===== config.mk =====
export PLATFORM = ihp-sg13g2
export DESIGN_NAME = serial_tx
export DESIGN_NICKNAME = d
export VERILOG_FILES = /design/src/rtl/serial_tx.sv
export SDC_FILE = /design/constraint.sdc
export NUM_CORES = 1
export LEC_CHECK = 0
export CORE_MARGIN = 20
export CORE_UTILIZATION = 29
export CTS_BUF_LIST = sg13g2_buf_16
export CTS_CLUSTER_SIZE = 8
export DETAILED_ROUTE_END_ITERATION = 10
export DONT_BUFFER_PORTS = 1
export PLACE_DENSITY = 0.42
export REMOVE_ABC_BUFFERS = 1
export SYNTH_ARGS = -nofsm -noshare
export SYNTH_HDL_FRONTEND = slang
export SYNTH_SLANG_ARGS = --single-unit

===== constraint.sdc =====
create_clock -name clock_1MHz -period 1.5 [get_ports clock_1MHz]
set_input_delay 0.225 -clock clock_1MHz [delete_from_list [all_inputs] [get_ports clock_1MHz]]
set_output_delay 0.225 -clock clock_1MHz [all_outputs]
set_load 0.02 [all_outputs]

===== src/rtl/serial_tx.sv =====
// Byte-to-serial transmitter: small FIFO feeding an MSB-first shifter framed by write_out.
// Optional even-parity bit after bit 0 when SERIAL_TX_PARITY_EN is defined.
module serial_tx #(
  parameter int DEPTH      = 8,
  parameter int BIT_CYCLES = 2,
  parameter int GAP_CYCLES = 1
) (
  input  logic                       clock_1MHz,
  input  logic                       rst,
  input  logic [7:0]                 data_in,
  input  logic                       enqueue_in,
  output logic                       data_out,
  output logic                       write_out,
  output logic                       status_out,
  output logic                       empty_out,
  output logic [$clog2(DEPTH+1)-1:0] count_out,
  output logic                       overflow_out
);

  localparam int CW  = $clog2(DEPTH + 1);
  localparam int PW  = $clog2(DEPTH);
  localparam int CYW = (BIT_CYCLES > 1) ? $clog2(BIT_CYCLES) : 1;
  localparam int GW  = (GAP_CYCLES > 1) ? $clog2(GAP_CYCLES) : 1;
`ifdef SERIAL_TX_PARITY_EN
  localparam int LAST_BIT = 8;
`else
  localparam int LAST_BIT = 7;
`endif

  typedef enum logic [1:0] {IDLE, SHIFT, GAP} state_t;

  state_t          state_q, state_d;
  logic [7:0]      mem_q [DEPTH];
  logic [PW-1:0]   wr_ptr_q, wr_ptr_d, rd_ptr_q, rd_ptr_d;
  logic [CW-1:0]   count_q, count_d;
  logic            ovf_q, ovf_d;
  logic [7:0]      shreg_q, shreg_d;
  logic [3:0]      bit_q, bit_d;
  logic [CYW-1:0]  cyc_q, cyc_d;
  logic [GW-1:0]   gap_q, gap_d;
  logic            data_q, data_d, write_q, write_d;
  logic            full_q, full_d, empty_q, empty_d;
  logic            push, pop, bit_done, last_bit, gap_done, fill_bit;

  assign push     = enqueue_in && (count_q != CW'(DEPTH));
  assign pop      = (state_q == IDLE) && (count_q != '0);
  assign bit_done = (cyc_q == CYW'(BIT_CYCLES - 1));
  assign last_bit = (bit_q == 4'(LAST_BIT));
  assign gap_done = (gap_q == GW'(GAP_CYCLES - 1));

`ifdef SERIAL_TX_PARITY_EN
  logic parity_q, parity_d;
  // Parity is latched at load and rides in as the ninth shifted bit.
  assign fill_bit = parity_q;
  always_ff @(posedge clock_1MHz) begin
    if (rst) parity_q <= 1'b0;
    else     parity_q <= parity_d;
  end
  always_comb begin
    parity_d = parity_q;
    if (pop) parity_d = ^mem_q[rd_ptr_q];
  end
`else
  assign fill_bit = 1'b0;
`endif

  always_ff @(posedge clock_1MHz) begin
    if (rst) state_q <= IDLE;
    else     state_q <= state_d;
  end

  always_comb begin
    state_d = state_q;
    case (state_q)
      IDLE:    if (pop) state_d = SHIFT;
      SHIFT:   if (bit_done && last_bit) state_d = GAP;
      GAP:     if (gap_done) state_d = IDLE;
      default: state_d = IDLE;
    endcase
  end

  always_comb begin
    wr_ptr_d = wr_ptr_q;
    rd_ptr_d = rd_ptr_q;
    count_d  = count_q;
    ovf_d    = ovf_q | (enqueue_in && (count_q == CW'(DEPTH)));
    shreg_d  = shreg_q;
    bit_d    = bit_q;
    cyc_d    = cyc_q;
    gap_d    = gap_q;
    if (push) wr_ptr_d = wr_ptr_q + PW'(1);
    if (pop)  rd_ptr_d = rd_ptr_q + PW'(1);
    case ({push, pop})
      2'b10:   count_d = count_q + CW'(1);
      2'b01:   count_d = count_q - CW'(1);
      default: count_d = count_q;
    endcase
    case (state_q)
      IDLE: if (pop) begin
        shreg_d = mem_q[rd_ptr_q];
        bit_d   = '0;
        cyc_d   = '0;
        gap_d   = '0;
      end
      SHIFT: if (bit_done) begin
        cyc_d = '0;
        if (!last_bit) begin
          shreg_d = {shreg_q[6:0], fill_bit};
          bit_d   = bit_q + 4'd1;
        end
      end else begin
        cyc_d = cyc_q + CYW'(1);
      end
      GAP:     gap_d = gap_q + GW'(1);
      default: ;
    endcase
  end

  // Outputs are registered from next-state values so they line up with state_q.
  always_comb begin
    write_d = (state_d == SHIFT);
    data_d  = write_d ? shreg_d[7] : 1'b0;
    empty_d = (count_d == '0) && (state_d == IDLE);
    full_d  = (count_d == CW'(DEPTH));
  end

  always_ff @(posedge clock_1MHz) begin
    if (rst) begin
      wr_ptr_q <= '0;
      rd_ptr_q <= '0;
      count_q  <= '0;
      ovf_q    <= 1'b0;
      shreg_q  <= '0;
      bit_q    <= '0;
      cyc_q    <= '0;
      gap_q    <= '0;
      data_q   <= 1'b0;
      write_q  <= 1'b0;
      full_q   <= 1'b0;
      empty_q  <= 1'b1;
    end else begin
      wr_ptr_q <= wr_ptr_d;
      rd_ptr_q <= rd_ptr_d;
      count_q  <= count_d;
      ovf_q    <= ovf_d;
      shreg_q  <= shreg_d;
      bit_q    <= bit_d;
      cyc_q    <= cyc_d;
      gap_q    <= gap_d;
      data_q   <= data_d;
      write_q  <= write_d;
      full_q   <= full_d;
      empty_q  <= empty_d;
    end
  end

  always_ff @(posedge clock_1MHz) begin
    if (push && !rst) mem_q[wr_ptr_q] <= data_in;
  end

  assign data_out     = data_q;
  assign write_out    = write_q;
  assign status_out   = full_q;
  assign empty_out    = empty_q;
  assign count_out    = count_q;
  assign overflow_out = ovf_q;

endmodule

; ---- After elaboration in Yosys (flattened, before gate mapping)
; Memory sizes are Yosys's and may differ from the RTL's. A register that Yosys moved wholly into a read port is not among the register bits.
; Index checks and enable logic that the tools add are counted.
[totals]
mem_bits_rw = 64
elab_cells = 74
in_bits = 11
romBits = 0
latch_bits = 0
mem_count = 1
out_inout_bits = 9
register_bits = 31
[memory_table]
columns = memory, words, word_bits, rd, rd_clocked_by_memory_dff, write_ports, line
row1 = mem_q, 8, 8, 1, 1, 1, 33  ; logic [7:0] mem_q [DEPTH];
[classes]
addsub = 7
n_bitwise = 2
n_mux = 21
n_mul = 0
magnitude_cmp = 0
shift = 0
div = 0
n_reduce_logical = 17
eq_ne = 12
[ops]
columns = operator, n
row1 = 8-bit 2-to-1 mux, 3
row2 = 4-bit one-hot mux with 2 select lines, 2
row3 = 8-bit one-hot mux with 2 select lines, 1
row4 = 4-bit 2-to-1 mux, 3
row5 = "4-bit by 1-bit adder with 4-bit output, second input constant", 2
row6 = "4-bit equality test, second input constant", 2
row7 = "3-bit by 1-bit adder with 3-bit output, second input constant", 2
row8 = "2-bit by 1-bit equality test with 1-bit output, second input constant", 3
row9 = 1-bit logical AND, 6
row10 = 2-bit 2-to-1 mux, 3
row11 = 3-bit 2-to-1 mux, 2
row12 = "2-bit != test, second input constant", 3
row13 = 2-bit one-hot mux with 3 select lines, 1
row14 = "2-bit equality test, second input constant", 2
row15 = "4-bit by 3-bit equality test with 1-bit output, second input constant", 1
row16 = 2-bit logical NOT, 2
row17 = 4-bit logical NOT, 1
row18 = 1-bit 2-to-1 mux, 4
row19 = "4-bit != test, second input constant", 1
row20 = 1-bit one-hot mux with 2 select lines, 2
row21 = 2-bit AND reduction, 2
row22 = 4-bit AND reduction, 1
row23 = 2-bit nonzero test, 2
row24 = 4-bit nonzero test, 1
row25 = 6 further kinds, 7

; ---- Longest topological paths before layout
; Gate-level depths: netlist (run 1).
[depth]
word_depth = 7
ltp_mapped = 8
depth_no_buf = 5

; ---- Worst setup path before layout (run 1)
; OpenSTA, ideal clock, no wires.
[synth_path]
path_type = reg2reg
start = register count_q[0], in the netlist count_out[0]
end = memory mem_q[0][0]
period_less_slack_ns = 1.347
n_path_buf = 1
arrival_ns = 1.225
setup_ns = 0.122
path_stages_with_launch = 7
required_time_ns = 1.378
path_slack_ns = 0.153
path_cell_list = dfrbpq_1 buf_16 nor3_2 a21oi_2 nand2b_2 nor4_2 mux2_1
[synth_via]
elab_chain_cells = 5
[synth_rtl]
columns = item, line
row1 = start: declaration, 35  ; logic [CW-1:0] count_q, count_d;
row2 = start signal: assignment, 144  ; count_q <= count_d;
row3 = 4-bit != test, 45  ; assign push = enqueue_in && (count_q != CW'(DEPTH));
row4 = 1-bit logical AND, 45
row5 = 1-bit logical AND, 158  ; if (push && !rst) mem_q[wr_ptr_q] <= data_in;
row6 = 1-bit 2-to-1 mux, 158
row7 = 1-bit 2-to-1 mux (implied by the code), 158
row8 = end: declaration, 33
; No other way between the ends.

; ---- Worst setup path in the final report (run 1)
[layout_path]
start = register count_q[0], in the netlist count_out[0]
end = memory mem_q[2][5]
; Same word-level chain as after synthesis.

==> key figures, run 1 <==
Floorplan
  • Row cnt: 43
  • Die X: 208.1 µm
  • Tapcells: 0
  • Chip Height: 208.1 µm
  • Core area: 27230 µm²
  • Die ar.: around 43000 µm²
  • # IOs: 20
  • Initial Util: a little under a third

Synthesis
  • Yosys Warn Count: 1
  • Syn Std Cell Area: 8197 µm²
  • Mux contribution to synthesized area: between 20% and 30%
  • Simple-gate portion of the synthesized area: under 10%
  • Largest family of logic cells by synthesized area: multiplexers
  • Cells after Synth: 344
  • Mean post-synth cell area: about 24 µm²
  • Synth top area share: 57.97%
  • Area contributors post-synth: dfrbpq_1, mux2_1, mux4_1
  • FF+latch count, synth: 97
  • Post-synthesis compound-gate area fraction: 5.770%
  • Netlist cell types: 35
  • Post-synth top area cell: dfrbpq_1
  • XOR/XNOR Fraction of Synth Area: ~1.4%
  • Sequential share of the synthesized area: 57.97%

Power
  • Peak VDD IR: approximately 0.013 V
  • Leakage: 1138 nW
  • Power density over the cells: 811.5 nW/µm²

Route
  • TritonRoute pass-1 iters: 4
  • DRC viols: 0
  • Routed WL: roughly 14 mm
  • Via Count: 2754
  • Post-route ant nets: 0
  • Via density: 5.702
  • 1st-iter DRT viols: 95
  • Routed length per instance: 29.44 µm

CTS
  • Inserted Clock Buffers: 17
  • CTS Hold Bufs: 0
  • Number of gates resized after CTS: 0
  • Postcts setup bufs: 0
  • CTS H-Tree Depth: 4
  • Clock sink count: between 90 and 100
  • Worst-Skew Late Latency: 220 ps
  • Clock slew at reported path FFs: 30 ps
  • Clk root buf: buf_16
  • TritonCTS clock tree: done
  • Longest Clk Path Bufs: 2

Finish
  • Diode count: 0
  • Area Growth Syn to Fin: 19.34%
  • Final nets: 481
  • Design area: between 9000 and 10000 µm²
  • Ratio of cells with drive above 1 in the final layout: 6.832%

Timing
  • Worst-Margin Slew: approximately 420 ps
  • Final min period: between 1000 and 1500 ps
  • Fin. Hold Viols: 0
  • Final period util: 88.13%
  • Slew HR: between 80% and 90%
  • Worst-case hold slack: 61.55 ps
  • Endpoints failing setup: 0
  • Worst Clk Skew: around 2.6 ps
  • Setup TNS: 0 ps
  • Peak Freq: 0.7565 GHz
  • RSZ-0062 raised after global routing: no
  • Max-fanout violation count: 1
  • Final Max Slew Viols: 0

Worst setup path
  • Crit path launch type: flop
  • Required @ worst endpoint: 1600 ps
  • CP Max Fanout: 8
  • Worst path arrival time: about 1400 ps
  • CP Class: flop to flop
  • R2R cell count: 6
  • CP endpoint kind: flop

Placement
  • Buffers on Ports: 0
  • Hpwl dp: 10.19 mm
  • DP Area: 8930 µm²
  • Placer Congestion: about 0.46

Min path
  • Worst hold path type: input pin to flop
  • Hold path depth: 1

GRT
  • Largest net degree at the start of global routing: 32
  • Total congestion overflow: 0
  • Vias in the first global route: 3036
  • Initial antenna violation count: 0
  • Total GRT Usage: 4.723%
  • First-pass GRT wire length: 21.77 mm

Status
  • Failing checks: fanout limit
  • Status: finished with violations

Flow run
  • MaxCap Viol Count: 0
==> cells in the final DEF, fill, tap and decap left out, types with 4 or more instances in the layout <==
cell type | netlist | routed
and2_1 | 8 | 8
nor3_1 | 6 | 6
inv_1 | 9 | 24
nand2_1 | 10 | 10
buf_1 | 8 | 26
a21oi_1 | 19 | 19
nand3_1 | 7 | 7
a22oi_1 | 16 | 16
dfrbpq_1 | 97 | 97
tiehi | 1 | 97
xor2_1 | 4 | 4
mux4_1 | 16 | 16
xnor2_1 | 4 | 4
nor2_1 | 25 | 25
o21ai_1 | 8 | 8
mux2_1 | 65 | 65
buf_16 | 1 | 17
==> area by class of cell <==
cell class	instances	area, µm²
Clock inverter	15	81.65
Clock buffer	17	771.1
Timing Repair Buffer	30	274.0
Inverter	9	48.99
Fill cell	1720	17450
Tie cell	97	704.0
Multi-Input combinational cell	218	3152
Sequential cell	97	4752
==> Yosys cell counts, drive strengths merged <==
library cell and instances:
dfrbpq 97, mux2 65, nor2 28, a21oi 21
buf 19, a22oi 16, mux4 16, nand2 10
inv 9, and2 8, o21ai 8, nand3 7
nor3 7, nand2b 4, nor4 4, xnor2 4
xor2 4, nand3b 3, nand4 3, or4 3
a21o 2, nor2b 2, or3 2, or2 1
tiehi 1
==> cells by family after synthesis <==
family          count (synthesis)
mux                            81
compound gates                 47
other cells                     1
flops                          97
xor+xnor                        8
buf+inv                        28
simple gates                   82
==> worst max-delay path: stages (launching register included) <==
cell	delay (ps)
dfrbpq_1	220
nor3_2	70
a21oi_2	80
buf_1	140
nand2b_2	140
nor2_2	320
mux2_1	240
==> sequential cells by signal, indices dropped and copies added (netlist names), named ones only <==
register,flops
bit_done,1
bit_q,4
count_out,4
data_out,1
empty_out,1
gap_q,1
mem_q,64
overflow_out,1
rd_ptr_q,3
shreg_q,8
state_q,1
status_out,1
wr_ptr_q,3
write_out,1
==> layer usage <==
metal	up-vias	global-route usage, %	share of wire (%)	wire length (µm)
Metal5	-	0	0	0
Metal1	1510	-	-	-
Metal3	10	8.169	48	6774
Metal4	0	0	0.72	102
Metal2	1234	11.00	52	7342
==> report_power, final <==
part           total [mW]  internal (mW)  switching (mW)
Clock                2.48           1.66           0.814
Sequential           4.30           4.11           0.192
Combinational        1.16          0.535           0.626
Total                7.94           6.31            1.63
==> stage by stage <==
stage	std cells	util (%)	total power, mW	setup slack, ps
final	483	35.93	7.939	178.0
after global routing	483	35.93	8.292	43.51
after CTS	483	35.93	8.033	126.6
after detailed placement	451	32.80	5.517	156.1
after global placement	451	32.80	5.513	164.3
after floorplan	421	-	5.101	108.2
==> path summary, 6_finish.rpt <==
path | end | start | slack [ps]
setup reg to reg | mem_q[2][5] | count_out[0] | 180
hold reg to reg | bit_q[3] | bit_q[3] | 280
setup / recovery | mem_q[2][5] | count_out[0] | 180
hold / removal | overflow_out | rst | 60
Note: power is estimated with default switching activity, not from simulation.
==> run 2: changes to the inputs <==
==> constraint.sdc (replaced) <==
create_clock -name clock_1MHz -period 1.5 [get_ports clock_1MHz]
set_input_delay 0.375 -clock clock_1MHz [delete_from_list [all_inputs] [get_ports clock_1MHz]]
set_output_delay 0.375 -clock clock_1MHz [all_outputs]
set_load 0.02 [all_outputs]
==> run 2 against run 1 <==
Effect of this change:
- the run still ends with fanout limit unresolved
- combinational power barely moved
- global-route usage fell by 0.20 points
- sequential cell count did not move
- clock-buffer cell count did not move
- final cell count rose by 0.62%
- critical endpoint is now mem_q[6][2]
==> key figures, run 2 (synthesis gave the netlist of run 1 again) <==
Floorplan
  • Die X: 208.1 µm
  • Core area: 27230 µm²
  • Chip Height: 208.1 µm
  • # IOs: 20
  • Initial Util: 30.11%
  • Tapcells: 0
  • Row cnt: 43
  • Die ar.: 43320 µm²

Finish
  • Largest register FFs: 64
  • Reg with most FFs: mem_q
  • Diode count: 0
  • Area Growth Syn to Fin: 19.17%
  • Ratio of cells with drive above 1 in the final layout: 6.996%
  • Non-filler instance count after layout: 486
  • Final nets: 484
  • Fill cell count: 1704
  • Most frequent cells in the layout: dfrbpq_1, tiehi, mux2_1, buf_1, nor2_1
  • Biggest regs: mem_q x64, shreg_q x8
  • Design area: around 9800 µm²

Placement
  • Hpwl dp: 9.787 mm
  • DP Area: ~8900 µm²
  • Inst Count DP: approximately 450
  • Buffers on Ports: 0
  • Pre-CTS setup slack: 90.56 ps
  • Placer Congestion: 0.4627

Timing
  • RSZ-0062 raised after global routing: no
  • Worst-Margin Slew: ~370 ps
  • Final Max Slew Viols: 0
  • Final min period: 1310 ps
  • Max-fanout violation count: 1
  • Peak Freq: about 0.76 GHz
  • Setup TNS: 0 ps
  • Worst Clk Skew: 9.485 ps
  • Slew HR: between 80% and 90%
  • Endpoints failing setup: 0
  • Final period util: 87.36%
  • Fin. Hold Viols: 0
  • Final worst slack: 189.7 ps

Worst setup path
  • Critical path depth in cells: 5
  • R2r setup slk: between 150 and 200 ps
  • CP endpoint kind: flop
  • CP max stage delay: 340 ps
  • CP Launch Point: count_out[0]
  • Crit path buf inv count: 0
  • Crit path launch type: flop
  • Family with the most delay on the worst path: simple AND/OR/NAND/NOR gates
  • R2R cell count: 5
  • Slowest-stage cell, CP: nor2_2
  • Required @ worst endpoint: 1590 ps
  • CP cell instances: nor3_2 -> a21oi_2 -> nand2b_2 -> nor2_2 -> mux2_1
  • Worst path arrival time: 1400 ps
  • Critical Path Sink: mem_q[6][2]
  • CP Class: flop to flop
  • Worst reg2reg startpoint: count_out[0]
  • Crit Reg-Reg Endpoint: mem_q[6][2]
  • CP Max Fanout: 8

Status
  • Failing checks: fanout limit
  • Status: finished with violations

CTS
  • Longest Clk Path Bufs: 2
  • Clk root buf: buf_16
  • CTS H-Tree Depth: 4
  • Worst-Skew Late Latency: 220 ps
  • TritonCTS clock tree: done
  • Clock slew at reported path FFs: 30 ps
  • Inserted Clock Buffers: 17
  • CTS Hold Bufs: 0
  • Clock sink count: a little under 100

Route
  • Routed WL: around 14 mm
  • Post-route ant nets: 0
  • TritonRoute pass-1 iters: 4
  • DRC viols: 0
  • Via density: 5.675
  • Via Count: 2758
  • Routed length per instance: 28.13 µm
  • 1st-iter DRT viols: 97

Power
  • Combinational fraction of design power: 14.5%
  • Design internal power: about 6.3 mW
  • Switching fraction of total power: 20.28%
  • NetSw: 1.609 mW
  • Leakage: 1141 nW
  • Peak VDD IR: 0.002863 V
  • Clock share of power: 31.1%
  • Power density over the cells: between 800 and 900 nW/µm²
  • Share of power burned in registers: 54.3%

GRT
  • Total GRT Usage: 4.520%
  • Total congestion overflow: 0
  • Initial antenna violation count: 0
  • First-pass GRT wire length: 20.94 mm
  • Largest net degree at the start of global routing: 32
  • Vias in the first global route: just under 3000

Min path
  • Worst hold path type: input pin to flop

Flow run
  • MaxCap Viol Count: 0
## run 2: worst min path at each step
stage | from | end | slack, ps | cells past startpoint
after floorplan | bit_q[3] | bit_q[3] | 260 | 2
after CTS | rst | overflow_out | 200 | 1
after global routing | rst | count_out[2] | 120 | 1
after global placement | bit_q[3] | bit_q[3] | 270 | 2
after detailed placement | bit_q[3] | bit_q[3] | 270 | 2
final | rst | count_out[2] | 210 | 1
## run 2: timing repair
item	4_1_cts	5_1_grt
resized for setup	0	1
hold endpoints to repair	0	0
endpoints found under the setup margin	0	2
setup buffers	0	3
## run 2: layout make-up
type                       instances  area (µm²)  share of cell area [%]
sequential                        97        4752                   48.64
clock inverter                    15       81.65                  0.8358
clock buffer                      17       771.1                   7.894
multi-input combinational        218        3153                   32.28
inverter                           9       48.99                  0.5015
timing repair buffer              33       257.6                   2.637
tie                               97       704.0                   7.207
## run 2: layer usage
layer   global-route usage (%)  share of wire, %  wire length (µm)
Metal2                   10.59                52              7047
Metal3                   7.757                47              6483
Metal4                 0.02072               1.0               140
Metal5                       0                 0                 0
## run 2: worst register-to-register path: stages (launching register included)
cell	delay (ps)
dfrbpq_1	230
nor3_2	70
a21oi_2	150
nand2b_2	150
nor2_2	340
mux2_1	250
## run 2: power groups by stage
stage	clock network [mW]	logic, mW	registers (mW)
floorplan	0	0.772	4.33
global placement	0	1.15	4.35
detailed placement	0	1.15	4.35
CTS	2.54	1.16	4.32
global route	2.65	1.30	4.35
finish	2.47	1.15	4.31
## run 2: stage by stage
step / utilization (%) / power (mW) / hold WS, ps
finish: 35.88 / 7.931 / 208.1
CTS: 35.79 / 8.012 / 195.7
detailed placement: 32.66 / 5.498 / 268.7
global placement: 32.66 / 5.493 / 268.8
floorplan: - / 5.101 / 255.6
global route: 35.88 / 8.301 / 119.8
